<file path="config.mk">
export PLATFORM = ihp-sg13g2
export DESIGN_NAME = rvfi_trace_check
export DESIGN_NICKNAME = d
export VERILOG_FILES = /design/src/rtl/rvfi_trace_check.sv
export SDC_FILE = /design/constraint.sdc
export NUM_CORES = 1
export LEC_CHECK = 0
export ABC_AREA = 1
export BUFFER_PORTS_ARGS = -buffer_cell sg13g2_buf_2
export CORE_ASPECT_RATIO = 1.25
export CORE_MARGIN = 25
export CORE_UTILIZATION = 45
export CTS_CLUSTER_SIZE = 5
export DETAILED_ROUTE_END_ITERATION = 10
export GPL_ROUTABILITY_DRIVEN = 0
export PLACE_DENSITY = 0.76
export SLEW_MARGIN = 20
export SYNTH_ARGS = -nofsm -noshare
export SYNTH_HDL_FRONTEND = slang
export SYNTH_SLANG_ARGS = --single-unit
</file>
<file path="constraint.sdc">
create_clock -name clock -period 2.3 [get_ports clock]
set_input_delay 0.23 -clock clock [delete_from_list [all_inputs] [get_ports clock]]
set_output_delay 0.23 -clock clock [all_outputs]
set_load 0.1 [all_outputs]
</file>
<file path="src/rtl/rvfi_trace_check.sv">
// Compares each checked RVFI retirement against a spec model's decoded result over a window
// of DEPTH retirements. It also checks the PC chain between consecutive checked retirements.
module rvfi_trace_check #(
   parameter int NRET         = 1,
   parameter int XLEN         = 32,
   parameter int DEPTH        = 8,
   parameter int STRICT_ORDER = 1
) (
   input  logic                          clock,
   input  logic                          reset,
   input  logic                          check,
   input  logic [NRET-1:0]               rvfi_valid,
   input  logic [NRET-1:0]               rvfi_trap,
   input  logic [5*NRET-1:0]             rvfi_rd_addr,
   input  logic [XLEN*NRET-1:0]          rvfi_rd_wdata,
   input  logic [XLEN*NRET-1:0]          rvfi_pc_rdata,
   input  logic [XLEN*NRET-1:0]          rvfi_pc_wdata,
   input  logic [NRET-1:0]               spec_valid,
   input  logic [NRET-1:0]               spec_trap,
   input  logic [5*NRET-1:0]             spec_rd_addr,
   input  logic [XLEN*NRET-1:0]          spec_rd_wdata,
   input  logic [XLEN*NRET-1:0]          spec_pc_wdata,
   output logic                          busy,
   output logic                          done,
   output logic                          fail,
   output logic [$clog2(NRET)+1-1:0]     fail_chan,
   output logic [2:0]                    fail_code,
   output logic [$clog2(DEPTH+1)-1:0]    ret_cnt
);
   localparam int CW = $clog2(DEPTH+1);
   localparam int FW = $clog2(NRET)+1;

   typedef enum logic [1:0] {
      S_IDLE   = 2'd0,
      S_ACTIVE = 2'd1,
      S_DONE   = 2'd2,
      S_FAIL   = 2'd3
   } state_t;

   state_t          r_state;
   state_t          w_state_nxt;
   logic [XLEN-1:0] r_ref_pc;
   logic [XLEN-1:0] w_ref_pc_nxt;
   logic            r_ref_valid;
   logic            w_ref_valid_nxt;
   logic [CW-1:0]   r_ret_cnt;
   logic [CW-1:0]   w_ret_cnt_nxt;
   logic [FW-1:0]   r_fail_chan;
   logic [FW-1:0]   w_fail_chan_nxt;
   logic [2:0]      r_fail_code;
   logic [2:0]      w_fail_code_nxt;
   logic            r_busy;
   logic            r_done;
   logic            r_fail;

   logic            w_hit;
   logic [FW-1:0]   w_hit_chan;
   logic [2:0]      w_hit_code;
   logic [CW-1:0]   w_checked;
   logic [XLEN-1:0] w_chain_pc;
   logic            w_chain_valid;

   // Walk valid channels in ascending order; the chain PC advances through each clean retirement
   always_comb begin
      logic [CW-1:0] v_room;
      logic          v_gap;
      logic [2:0]    v_code;
      w_hit         = 1'b0;
      w_hit_chan    = {FW{1'b0}};
      w_hit_code    = 3'd0;
      w_checked     = {CW{1'b0}};
      w_chain_pc    = r_ref_pc;
      w_chain_valid = r_ref_valid;
      v_room        = CW'(DEPTH) - r_ret_cnt;
      v_gap         = 1'b0;
      v_code        = 3'd0;
      for (int c = 0; c < NRET; c++) begin
         if (rvfi_valid[c] && !w_hit && (w_checked < v_room)) begin
            if (!spec_valid[c]) begin
               v_code = 3'd1;
            end else if (spec_trap[c] != rvfi_trap[c]) begin
               v_code = 3'd2;
            end else if (!spec_trap[c] &&
                         ((spec_rd_addr[c*5 +: 5] != rvfi_rd_addr[c*5 +: 5]) ||
                          (spec_rd_wdata[c*XLEN +: XLEN] != rvfi_rd_wdata[c*XLEN +: XLEN]))) begin
               v_code = 3'd3;
            end else if (!spec_trap[c] &&
                         (spec_pc_wdata[c*XLEN +: XLEN] != rvfi_pc_wdata[c*XLEN +: XLEN])) begin
               v_code = 3'd4;
            end else if (w_chain_valid && (rvfi_pc_rdata[c*XLEN +: XLEN] != w_chain_pc)) begin
               v_code = 3'd5;
            end else if ((STRICT_ORDER != 0) && v_gap) begin
               v_code = 3'd6;
            end else begin
               v_code = 3'd0;
            end
            if (v_code != 3'd0) begin
               w_hit      = 1'b1;
               w_hit_chan = FW'(c);
               w_hit_code = v_code;
            end else begin
               w_checked     = w_checked + CW'(1);
               w_chain_pc    = rvfi_pc_wdata[c*XLEN +: XLEN];
               w_chain_valid = 1'b1;
            end
         end else begin
            v_code = 3'd0;
         end
         if (!rvfi_valid[c]) begin
            v_gap = 1'b1;
         end else begin
            v_gap = v_gap;
         end
      end
   end

   // Next-state and next-value logic for the window FSM
   always_comb begin
      w_state_nxt     = r_state;
      w_ret_cnt_nxt   = r_ret_cnt;
      w_fail_chan_nxt = r_fail_chan;
      w_fail_code_nxt = r_fail_code;
      w_ref_pc_nxt    = r_ref_pc;
      w_ref_valid_nxt = r_ref_valid;
      case (r_state)
         S_ACTIVE: begin
            w_ret_cnt_nxt   = r_ret_cnt + w_checked;
            w_ref_pc_nxt    = w_chain_pc;
            w_ref_valid_nxt = w_chain_valid;
            if (w_hit) begin
               w_state_nxt     = S_FAIL;
               w_fail_chan_nxt = w_hit_chan;
               w_fail_code_nxt = w_hit_code;
            end else if ((r_ret_cnt + w_checked) == CW'(DEPTH)) begin
               w_state_nxt = S_DONE;
            end else begin
               w_state_nxt = S_ACTIVE;
            end
         end
         S_IDLE, S_DONE, S_FAIL: begin
            if (check) begin
               w_state_nxt     = S_ACTIVE;
               w_ret_cnt_nxt   = {CW{1'b0}};
               w_fail_chan_nxt = {FW{1'b0}};
               w_fail_code_nxt = 3'd0;
               w_ref_valid_nxt = 1'b0;
            end else begin
               w_state_nxt = r_state;
            end
         end
         default: begin
            w_state_nxt = S_IDLE;
         end
      endcase
   end

   // State, window bookkeeping and registered status outputs
   always_ff @(posedge clock) begin
      if (reset) begin
         r_state     <= S_IDLE;
         r_ret_cnt   <= {CW{1'b0}};
         r_fail_chan <= {FW{1'b0}};
         r_fail_code <= 3'd0;
         r_ref_pc    <= {XLEN{1'b0}};
         r_ref_valid <= 1'b0;
         r_busy      <= 1'b0;
         r_done      <= 1'b0;
         r_fail      <= 1'b0;
      end else begin
         r_state     <= w_state_nxt;
         r_ret_cnt   <= w_ret_cnt_nxt;
         r_fail_chan <= w_fail_chan_nxt;
         r_fail_code <= w_fail_code_nxt;
         r_ref_pc    <= w_ref_pc_nxt;
         r_ref_valid <= w_ref_valid_nxt;
         r_busy      <= (w_state_nxt == S_ACTIVE);
         r_done      <= (w_state_nxt == S_DONE);
         r_fail      <= (w_state_nxt == S_FAIL);
      end
   end

   assign busy      = r_busy;
   assign done      = r_done;
   assign fail      = r_fail;
   assign fail_chan = r_fail_chan;
   assign fail_code = r_fail_code;
   assign ret_cnt   = r_ret_cnt;

endmodule

</file>
==> impl_results.md, run 1 <==
- Status: complete, no violations
- Critical Path Source: r_ref_pc[15]$_SDFFE_PP0P_
- Iteration count of the initial detailed-routing pass: 4
- Top cells by instance count after synthesis: 79 x sg13g2_nand2_1, 75 x sg13g2_xnor2_1, 69 x sg13g2_nor2_1
- Worst clock skew on the final layout: 6.70 ps
- Max clock buf depth: 2
- CP max FO: 8
- Arrival time reported for the critical path endpoint: 2030 ps
- Share of layout cells above drive strength 1: 33.1%
- Total number of vias: 3608
- Reported max-cap violation count: 0
- Beginning of the worst hold path: rvfi_pc_wdata[28]
- Setup repair after global routing missed its margin: no
- Pins over their fanout limit: 0
- Top Ports: 188
- Detailed-route wire length per cell: 23.1 um
- Post-cts hold buffer count: 0
- DIE HEIGHT: 183 um
- Post-layout instance area: 8580 um^2
- Setup TNS Final: 0 ps
- Port-buffer cells: 186
- Number of DRC violations after detailed-routing iteration 0: 160
- Data required, critical path: 2400 ps
- Total Routed Length: 17.3 mm
- Post-cts repair resize count: 0
- Via-per-instance ratio: 4.80
- Actual transition at the worst max-transition pin: 221 ps
- Count of cell types in the netlist: 25
- Root buffer cell: sg13g2_buf_4
- X dimension of the die: 157 um
- Number of global-route vias before repair: 3776
- Setup violations, final: 0
- Class of the most critical hold timing path: in -> reg
- Net count of the finished layout: 928
- Number of antenna violations at the first check in global routing: 0
- Number of clock sinks: 45
- Cell with the most instances after synthesis: sg13g2_nand2_1
- Number of hold-slack violations in the final timing report: 0
- Overall routing resource usage: 8.20%
- Synthesized instance count: 506
- Max_slew headroom: 91.2%
- Placeable core region: 13600 um^2
- Fmax: 517 MHz
- Worst setup path category: reg -> reg
- Well tap count: 0
- Flip-flop and latch count after synthesis: 45
- Maximum number of pins on one net before global-route repair: 9
- Per-instance average area after synthesis: 12.6 um^2
- Critical Path Max Stage Delay: 210 ps
- Remaining global-route overflow: 0
- DRC violation count after routing: 0
- Clock tree from TritonCTS: built
- Floorplan die area: 28700 um^2
- Latest clock arrival within the worst-skew pair: 230 ps
- Cell total after placement: 740
- Cell taking the most area after synthesis: sg13g2_dfrbpq_1
- Startpoint type of the worst setup path: flip-flop
- Number of cells in the finished layout apart from fillers: 752
- Area growth syn-to-layout: 34.1%
- TritonCTS Buffers: 9
- Cell area after synthesis: 6390 um^2
- Largest voltage drop on the vdd net: 0.00398 V
- Initial cell density of the core: 46.9%
- Number of warnings issued by yosys: 1
- Cell count of the worst reg-to-reg path: 17
- Shortest clock period the worst path allows after layout: 1930 ps
- Clock transition at path regs: 50 ps
- Critical register-to-register path startpoint: r_ref_pc[15]$_SDFFE_PP0P_
- Global-route wire length before repair: 25.5 mm
- Critical Path Sink Type: flip-flop
- Placed Area: 8430 um^2
- Portion of synthesized cell area occupied by the leading cell type: 34.5%
- Count of H-tree levels built during CTS: 3
- Cell with the largest stage delay on the worst path: sg13g2_dfrbpq_1
- Instance count along the most critical hold path: 3
- Setup bufs post-CTS: 0
- Number of antenna cells inserted: 0
- Max Slew Vio Count: 0
- Leakage power of the design: 352 nW
- Floorplan row count: 34
- Hold Crit Endpoint: r_ref_pc[28]$_SDFFE_PP0P_
- Largest cells by area after synthesis: sg13g2_dfrbpq_1 34%, sg13g2_xnor2_1 17%, sg13g2_nand2_1 9.0%
- Detailed placer's ending HPWL: 15.7 mm
- Final worst-path cycle share: 84.1%
- Commonest register cell after synthesis: sg13g2_dfrbpq_1
- Share of synthesized area occupied by flip-flops and latches: 34.5%
- Internal reg-to-reg setup slack: 370 ps
- Power Density: 200 nW/um^2
- Residual antenna-violating net count after detailed routing: 0
- Critical-path cell list: xnor2_1, nand2_1, nor2_1, nand2_1, nor2_2, a21oi_2, inv_1, nand2_1, nor2_2, nand3_1, nor2b_2, inv_1, nor2_2, buf_2, buf_1, o21ai_1, a21oi_1
- FF-to-FF End: r_ref_pc[11]$_SDFFE_PP0P_
critical path: cells and delay by family, from the launching register on:
kind / cells / cell delay [ps]
and+or+nand+nor: 9 / 880
buffers and inverters: 4 / 400
AOI/OAI and AO/OA: 3 / 210
DFF: 1 / 210
xor gates and xnor gates: 1 / 100
cell type report:
class,instances,area (um^2)
inverters,69,401
clock buffers,9,131
repair buffers,202,1830
tie cells,46,334
flip-flops and latches,45,2200
fillers,786,5060
multi-input cells,378,3660
clock inverters,3,16.3
state kept, by name (all words and copies together) (netlist names):
register / count
fail_code: 3
done: 1
busy: 1
r_ref_pc: 32
ret_cnt: 4
r_ref_valid: 1
r_state: 2
fail: 1
worst max path at each step:
stage	endpoint	slack (ps)	depth (start not counted)
finish	r_ref_pc[11]$_SDFFE_PP0P_	370	17
global route	r_ref_pc[14]$_SDFFE_PP0P_	170	17
CTS	r_ref_pc[14]$_SDFFE_PP0P_	370	17
detailed placement	r_ref_pc[14]$_SDFFE_PP0P_	250	20
global placement	r_ref_pc[11]$_SDFFE_PP0P_	310	20
floorplan	busy$_SDFF_PP0_	620	18
routing by layer:
layer   up-vias  track usage, %  wire, um
Metal5        -               0         0
Metal4        0               0       406
Metal3       68            12.9      7660
Metal2     1514            20.7      9280
Metal1     2026               -         -
logic make-up (layout without fill, tap and decap cells):
| kind of cell | after synthesis | count (layout) | synth area share (%) |
|---|---|---|---|
| buffers and inverters | 81 | 283 | 8.00 |
| AO/OA/AOI/OAI | 76 | 76 | 10.9 |
| AND/OR/NAND/NOR | 224 | 224 | 28.7 |
| XOR/XNOR | 78 | 78 | 17.7 |
| flip-flops | 45 | 45 | 34.5 |
| other | 2 | 46 | 0.227 |
per-stage QoR:
stage          power [mW]  util, %  hold slack [ps]  setup WS [ps]
2_1_floorplan        1.25        -              286            621
3_3_place_gp         1.40     61.8              294            306
3_5_place_dp         1.41     61.8              303            254
4_1_cts              1.72     62.9              166            368
5_1_grt              1.79     62.9              153            173
6_report             1.71     62.9              178            366
power by group:
group	internal (mW)	total (mW)	switching, mW
Clock	0.148	0.318	0.170
Combinational	0.159	0.321	0.161
Sequential	1.07	1.07	0.00436
placed cells by master, fill, tap and decap left out, drive strengths merged:
master	instances
buf	211
nand2	93
nor2	89
xnor2	75
inv	72
dfrbpq	45
tiehi	45
a21oi	41
o21ai	34
nor2b	26
nand3	10
nor3	4
xor2	3
and2	1
nand4	1
a22oi	1
tielo	1
Note: power is estimated with default switching activity, not from simulation.
==> run 2: changes to the inputs <==
- PLACE_DENSITY: 0.76 -> 0.79
- clock period: 2.3 -> 1.7 ns (I/O delays scaled with it)
==> run 2 against run 1 <==
The flow now finishes with violations (negative setup slack). Critical path depth grew 3. Power grew 37%. Sequential power grew 36%. Count of clock-buffer cells in the layout is the same. Flip-flop and latch count is the same. Combinational power grew 46%. First-iteration DRC count grew 31%. Cell count grew 8.2%. Maximum frequency grew 8.2%. Register-to-register slack lost 450 ps. Clock power grew 35%. Die area is the same. Highest routed layer unchanged.
==> impl_results.md, run 2 (synthesized netlist as in run 1, its figures left out) <==
- Worst path bufs/invs: 3
- Cell count of the worst reg-to-reg path: 20
- Minimum hold slack: 182 ps
- Number of antenna violations at the first check in global routing: 0
- Critical Path Sink Type: flip-flop
- Post-cts hold buffer count: 0
- Beginning of the worst hold path: rvfi_pc_wdata[30]
- Kind of cell adding the most delay to the critical path: simple AND/OR/NAND/NOR gates
- Data required, critical path: 1810 ps
- Total number of vias: 3851
- Well tap count: 0
- Port-buffer cells: 186
- Violations in the final reports: negative setup slack
- Status: complete, but fails checks
- Largest voltage drop on the vdd net: 0.00578 V
- Iteration count of the initial detailed-routing pass: 4
- Sum of internal, switching and leakage power: 2.35 mW
- Overall routing resource usage: 8.58%
- Shortest clock period the worst path allows after layout: 1790 ps
- Cell with the largest stage delay on the worst path: sg13g2_dfrbpq_2
- Final worst-path cycle share: 105%
- Max Slew Vio Count: 0
- Worst setup path category: reg -> reg
- Cell repeated most along the worst path: sg13g2_nand2_2
- CP max FO: 4
- CP Depth: 20
- Initial cell density of the core: 46.9%
- Maximum number of pins on one net before global-route repair: 9
- Fmax: 560 MHz
- Leading cell type in the layout, fill and taps excluded: sg13g2_buf_2
- Max reg flops: 32
- Share of layout cells above drive strength 1: 34.8%
- Reported max-cap violation count: 0
- Remaining global-route overflow: 0
- Floorplan row count: 34
- Count of H-tree levels built during CTS: 3
- Total Routed Length: 18.6 mm
- Setup violations, final: 5
- FF-to-FF End: busy$_SDFF_PP0_
- Arrival time reported for the critical path endpoint: 1900 ps
- Top Ports: 188
- DRC violation count after routing: 0
- TritonCTS Buffers: 9
- Class of the most critical hold timing path: in -> reg
- Register with the most flip-flops: r_ref_pc
- Clock transition at path regs: 40 ps
- Power Density: 253 nW/um^2
- Worst clock skew on the final layout: 5.11 ps
- Critical register-to-register path startpoint: r_ref_pc[3]$_SDFFE_PP0P_
- Number of antenna cells inserted: 0
- Net count of the finished layout: 990
- Floorplan die area: 28700 um^2
- Global-route wire length before repair: 27.0 mm
- Setup repair after global routing missed its margin: yes
- Number of global-route vias before repair: 4009
- Root buffer cell: sg13g2_buf_4
- Startpoint type of the worst setup path: flip-flop
- Detailed-route wire length per cell: 22.9 um
- X dimension of the die: 157 um
- Critical Path Max Stage Delay: 200 ps
- Pins over their fanout limit: 0
- Internal reg-to-reg setup slack: -90 ps
- Max_slew headroom: 91.2%
- Via-per-instance ratio: 4.73
- Critical-path cell list: xnor2_1, nand2_1, nor2_2, nand2_2, nor2_2, a21oi_2, inv_2, nand2_2, nor2_2, nand3_1, nor2b_2, nand3_1, buf_1, buf_2, nand2_2, nand2_2, nor2_2, nand2_2, nand3_1, nor2b_1
- Actual transition at the worst max-transition pin: 220 ps
- Hold Crit Endpoint: r_ref_pc[30]$_SDFFE_PP0P_
- DIE HEIGHT: 183 um
- Worst setup slack after placement: -197 ps
- Residual antenna-violating net count after detailed routing: 0
- Number of hold-slack violations in the final timing report: 0
- Leakage power of the design: 318 nW
- Number of clock sinks: 45
- Clock tree from TritonCTS: built
- Latest clock arrival within the worst-skew pair: 220 ps
- Final worst-path setup slack: -87.3 ps
- Max clock buf depth: 2
- Placeable core region: 13600 um^2
- Instance count along the most critical hold path: 4
- Number of DRC violations after detailed-routing iteration 0: 209
- Highest-count cells in the layout ignoring fill and taps: 190 x sg13g2_buf_2, 75 x sg13g2_xnor2_1, 70 x sg13g2_nand2_1, 63 x sg13g2_nor2_1, 62 x sg13g2_buf_1
- Area growth syn-to-layout: 45.3%
- Detailed placer's ending HPWL: 16.6 mm
run 2: changes by cell type in the layout (fill, tap and decap cells not counted), sizes merged:
cell and change:
buf +62
run 2: power breakdown:
group	switching [mW]	internal, mW
clock	0.228	0.200
combinational	0.233	0.234
sequential	0.00582	1.45
run 2: worst reg2reg max path: stages (launching register included):
cell             delay [ps]
sg13g2_dfrbpq_2         200
sg13g2_xnor2_1          140
sg13g2_nand2_1          100
sg13g2_nor2_2            60
sg13g2_nand2_2           60
sg13g2_nor2_2            60
sg13g2_a21oi_2           80
sg13g2_inv_2             40
sg13g2_nand2_2           50
sg13g2_nor2_2            50
sg13g2_nand3_1          110
sg13g2_nor2b_2          110
sg13g2_nand3_1          130
sg13g2_buf_1            100
sg13g2_buf_2             80
sg13g2_nand2_2           40
sg13g2_nand2_2           50
sg13g2_nor2_2            70
sg13g2_nand2_2           60
sg13g2_nand3_1           70
sg13g2_nor2b_1           40
run 2: what timing repair did:
item	4_1_cts	5_1_grt
pin swaps	7	15
setup endpoints to repair	37	45
gates resized for setup	10	26
setup buffers	2	5
run 2: area by class of cell:
class                   instances  area (um^2)
fillers                       760         4340
tie cells                      46          334
multi-input cells             378         3740
clock buffers                   9          131
flip-flops and latches         45         2210
inverters                      69          403
repair buffers                264         2460
clock inverters                 3         16.3
run 2: per-layer routing:
layer   up-vias  GRT usage (%)  wire length [um]
Metal5        -              0                 0
Metal4        0          0.221               706
Metal3      100           12.5              7590
Metal2     1602           22.6             10300
Metal1     2149              -                 -
run 2: worst max-delay path by stage:
stage | start | end | slack [ps]
floorplan | r_ref_pc[18]$_SDFFE_PP0P_ | busy$_SDFF_PP0_ | 70
global placement | rvfi_pc_wdata[16] | fail$_SDFF_PP0_ | -120
detailed placement | rvfi_pc_wdata[30] | busy$_SDFF_PP0_ | -200
CTS | r_ref_pc[3]$_SDFFE_PP0P_ | busy$_SDFF_PP0_ | -70
global route | r_ref_pc[28]$_SDFFE_PP0P_ | fail$_SDFF_PP0_ | -280
finish | r_ref_pc[3]$_SDFFE_PP0P_ | busy$_SDFF_PP0_ | -90
run 2: metrics by stage:
stage | TNS (ps) | area (um^2) | cells | util [%]
detailed placement | -4130 | 8920 | 795 | 65.5
finish | -341 | 9290 | 814 | 68.1
global route | -6090 | 9290 | 814 | 68.1
CTS | -203 | 9130 | 809 | 66.9
floorplan | 0 | 6710 | 550 | -
global placement | -2920 | 8920 | 795 | 65.5
==> run 3: changes to the inputs <==
- CTS_CLUSTER_DIAMETER: not set -> 150
- PLACE_DENSITY: 0.79 -> 0.76
- clock period: 1.7 -> 1.94 ns (I/O delays scaled with it)
==> run 3 against run 2 <==
The flow now finishes without violations. Maximum frequency shrank 0.72%. First-iteration DRC count shrank 29%. Power shrank 13%. Sequential power shrank 12%. Combinational power shrank 18%. Cell count shrank 6.9%. Via count shrank 6.2%. Critical path depth shrank 1. Sequential share of layout area grew 1.9 points. Worst hold slack lost 44 ps. Cell area shrank 6.2%. Critical endpoint unchanged.
==> impl_results.md, run 3 (synthesized netlist as in run 1, its figures left out) <==
- Highest-count cells in the layout ignoring fill and taps: 192 x sg13g2_buf_2, 75 x sg13g2_xnor2_1, 71 x sg13g2_nand2_1, 66 x sg13g2_nor2_1, 59 x sg13g2_inv_1
- Sequential standard cell area: 2240 um^2
- Number of DRC violations after detailed-routing iteration 0: 148
- Total Routed Length: 17.8 mm
- DRC violation count after routing: 0
- Cell total after placement: 742
- Detailed placer's ending HPWL: 15.8 mm
- Overall routing resource usage: 8.33%
- Share of layout cells above drive strength 1: 37.5%
- Setup violations, final: 0
- Global-route wire length before repair: 25.9 mm
- Floorplan die area: 28700 um^2
- Clock tree from TritonCTS: built
- WL Metal3: 7.70 mm
- Max clock buf depth: 2
- TritonCTS Buffers: 9
- DIE HEIGHT: 183 um
- Port-buffer cells: 186
- Final worst-path cycle share: 92.8%
- Pins over their fanout limit: 0
- Critical-path cell list: xnor2_1, nand2_1, nor2_1, nand2_2, nor2_2, a21oi_2, nand2_1, nand2_2, nand2_2, nand3_1, nor2b_2, nand3_1, buf_1, nand2_1, nand2_2, nor2_2, nand2_2, nand3_1, nor2b_1
- Setup repair after global routing missed its margin: yes
- CP max FO: 4
- Floorplan row count: 34
- Shortest clock period the worst path allows after layout: 1800 ps
- Post-layout instance area: 8720 um^2
- Residual antenna-violating net count after detailed routing: 0
- Kind of cell adding the most delay to the critical path: simple AND/OR/NAND/NOR gates
- Leading cell type in the layout, fill and taps excluded: sg13g2_buf_2
- Cell repeated most along the worst path: sg13g2_nand2_2
- Net count of the finished layout: 934
- Max Slew Vio Count: 0
- Number of antenna violations at the first check in global routing: 0
- Remaining global-route overflow: 0
- Metal4 layer wire length in the routed design: 382 um
- Largest voltage drop on the vdd net: 0.00428 V
- Maximum number of pins on one net before global-route repair: 9
- Instance count along the most critical hold path: 3
- Worst setup path category: reg -> reg
- Cell with the largest stage delay on the worst path: sg13g2_dfrbpq_2
- Worst path bufs/invs: 1
- Number of antenna cells inserted: 0
- Utilization of the core after routing: 63.9%
- Reported max-cap violation count: 0
- Number of hold-slack violations in the final timing report: 0
- Class of the most critical hold timing path: in -> reg
- Worst clock skew on the final layout: 7.01 ps
- Power Density: 235 nW/um^2
- X dimension of the die: 157 um
- Count of H-tree levels built during CTS: 3
- Top Ports: 188
- Beginning of the worst hold path: rvfi_pc_wdata[7]
- Internal reg-to-reg setup slack: 140 ps
- Startpoint type of the worst setup path: flip-flop
- Worst setup slack after placement: 5.88 ps
- Root buffer cell: sg13g2_buf_4
- Fill cell count: 756
- Detailed-route wire length per cell: 23.4 um
- Arrival time reported for the critical path endpoint: 1910 ps
- Area growth syn-to-layout: 36.4%
- Placed Area: 8460 um^2
- Hold Crit Endpoint: r_ref_pc[7]$_SDFFE_PP0P_
- Sum of internal, switching and leakage power: 2.05 mW
- Data required, critical path: 2050 ps
- Critical Path Sink Type: flip-flop
- Max reg flops: 32
- Number of clock sinks: 45
- Critical Path Max Stage Delay: 200 ps
- Fmax: 555 MHz
- Multi-input gate area: 3700 um^2
- FF-to-FF End: busy$_SDFF_PP0_
- Latest clock arrival within the worst-skew pair: 230 ps
- Number of cells in the finished layout apart from fillers: 758
- Metal2 layer wirelength in the final routing: 9.69 mm
- Cell count of the worst reg-to-reg path: 19
- Via-per-instance ratio: 4.77
- Initial cell density of the core: 46.9%
- Clock transition at path regs: 50 ps
- Register with the most flip-flops: r_ref_pc
- Iteration count of the initial detailed-routing pass: 4
- Critical register-to-register path startpoint: r_ref_pc[6]$_SDFFE_PP0P_
- Post-cts hold buffer count: 0
- Max_slew headroom: 91.3%
- Leakage power of the design: 350 nW
- Number of global-route vias before repair: 3778
- Final worst-path setup slack: 140 ps
- Actual transition at the worst max-transition pin: 219 ps
- Well tap count: 0
- Total number of vias: 3614
- Placeable core region: 13600 um^2
- Status: complete, no violations
run 3: layout make-up:
| type | instances | area share (%) |
|---|---|---|
| clock buffer | 9 | 1.50 |
| clock inverter | 3 | 0.187 |
| inverter | 69 | 4.62 |
| multi-input combinational | 378 | 42.5 |
| sequential | 45 | 25.7 |
| tie | 46 | 3.83 |
| timing repair buffer | 208 | 21.7 |
run 3: repair_timing:
| item | CTS | global route |
|---|---|---|
| gates resized for setup | 0 | 32 |
| setup endpoints to repair | 0 | 29 |
| setup buffers | 0 | 4 |
run 3: how the worst max path moves through the flow:
stage | from | end | slack (ps) | depth (start not counted)
after floorplan | rvfi_rd_wdata[24] | busy$_SDFF_PP0_ | 300 | 18
after global placement | rvfi_pc_wdata[14] | fail$_SDFF_PP0_ | 70 | 20
after detailed placement | rvfi_pc_wdata[29] | busy$_SDFF_PP0_ | 6 | 18
after CTS | r_ref_pc[3]$_SDFFE_PP0P_ | busy$_SDFF_PP0_ | 90 | 17
after global routing | r_ref_pc[13]$_SDFFE_PP0P_ | busy$_SDFF_PP0_ | -40 | 17
final | r_ref_pc[6]$_SDFFE_PP0P_ | busy$_SDFF_PP0_ | 140 | 19
run 3: where the power goes:
group          switching [mW]  internal (mW)  total [mW]
registers             0.00503           1.27        1.27
clock network           0.214          0.176       0.390
logic                   0.195          0.191       0.385
total                   0.414           1.64        2.05
run 3: per-stage QoR:
stage                     hold WS [ps]  setup TNS (ps)
after global routing               106           -60.4
after CTS                          118               0
final                              138               0
after floorplan                    286               0
after global placement             291               0
after detailed placement           304               0
run 3: worst min-delay path, stage by stage:
cell and delay [ps]:
sg13g2_buf_2 60, sg13g2_inv_2 30, sg13g2_a21oi_1 50
run 3: routing by layer:
layer	GRT usage [%]	vias up	share of wire, %
Metal1	-	2035	-
Metal2	20.9	1527	55
Metal3	13.1	52	43
Metal4	0.110	0	2.1
Metal5	0	-	0
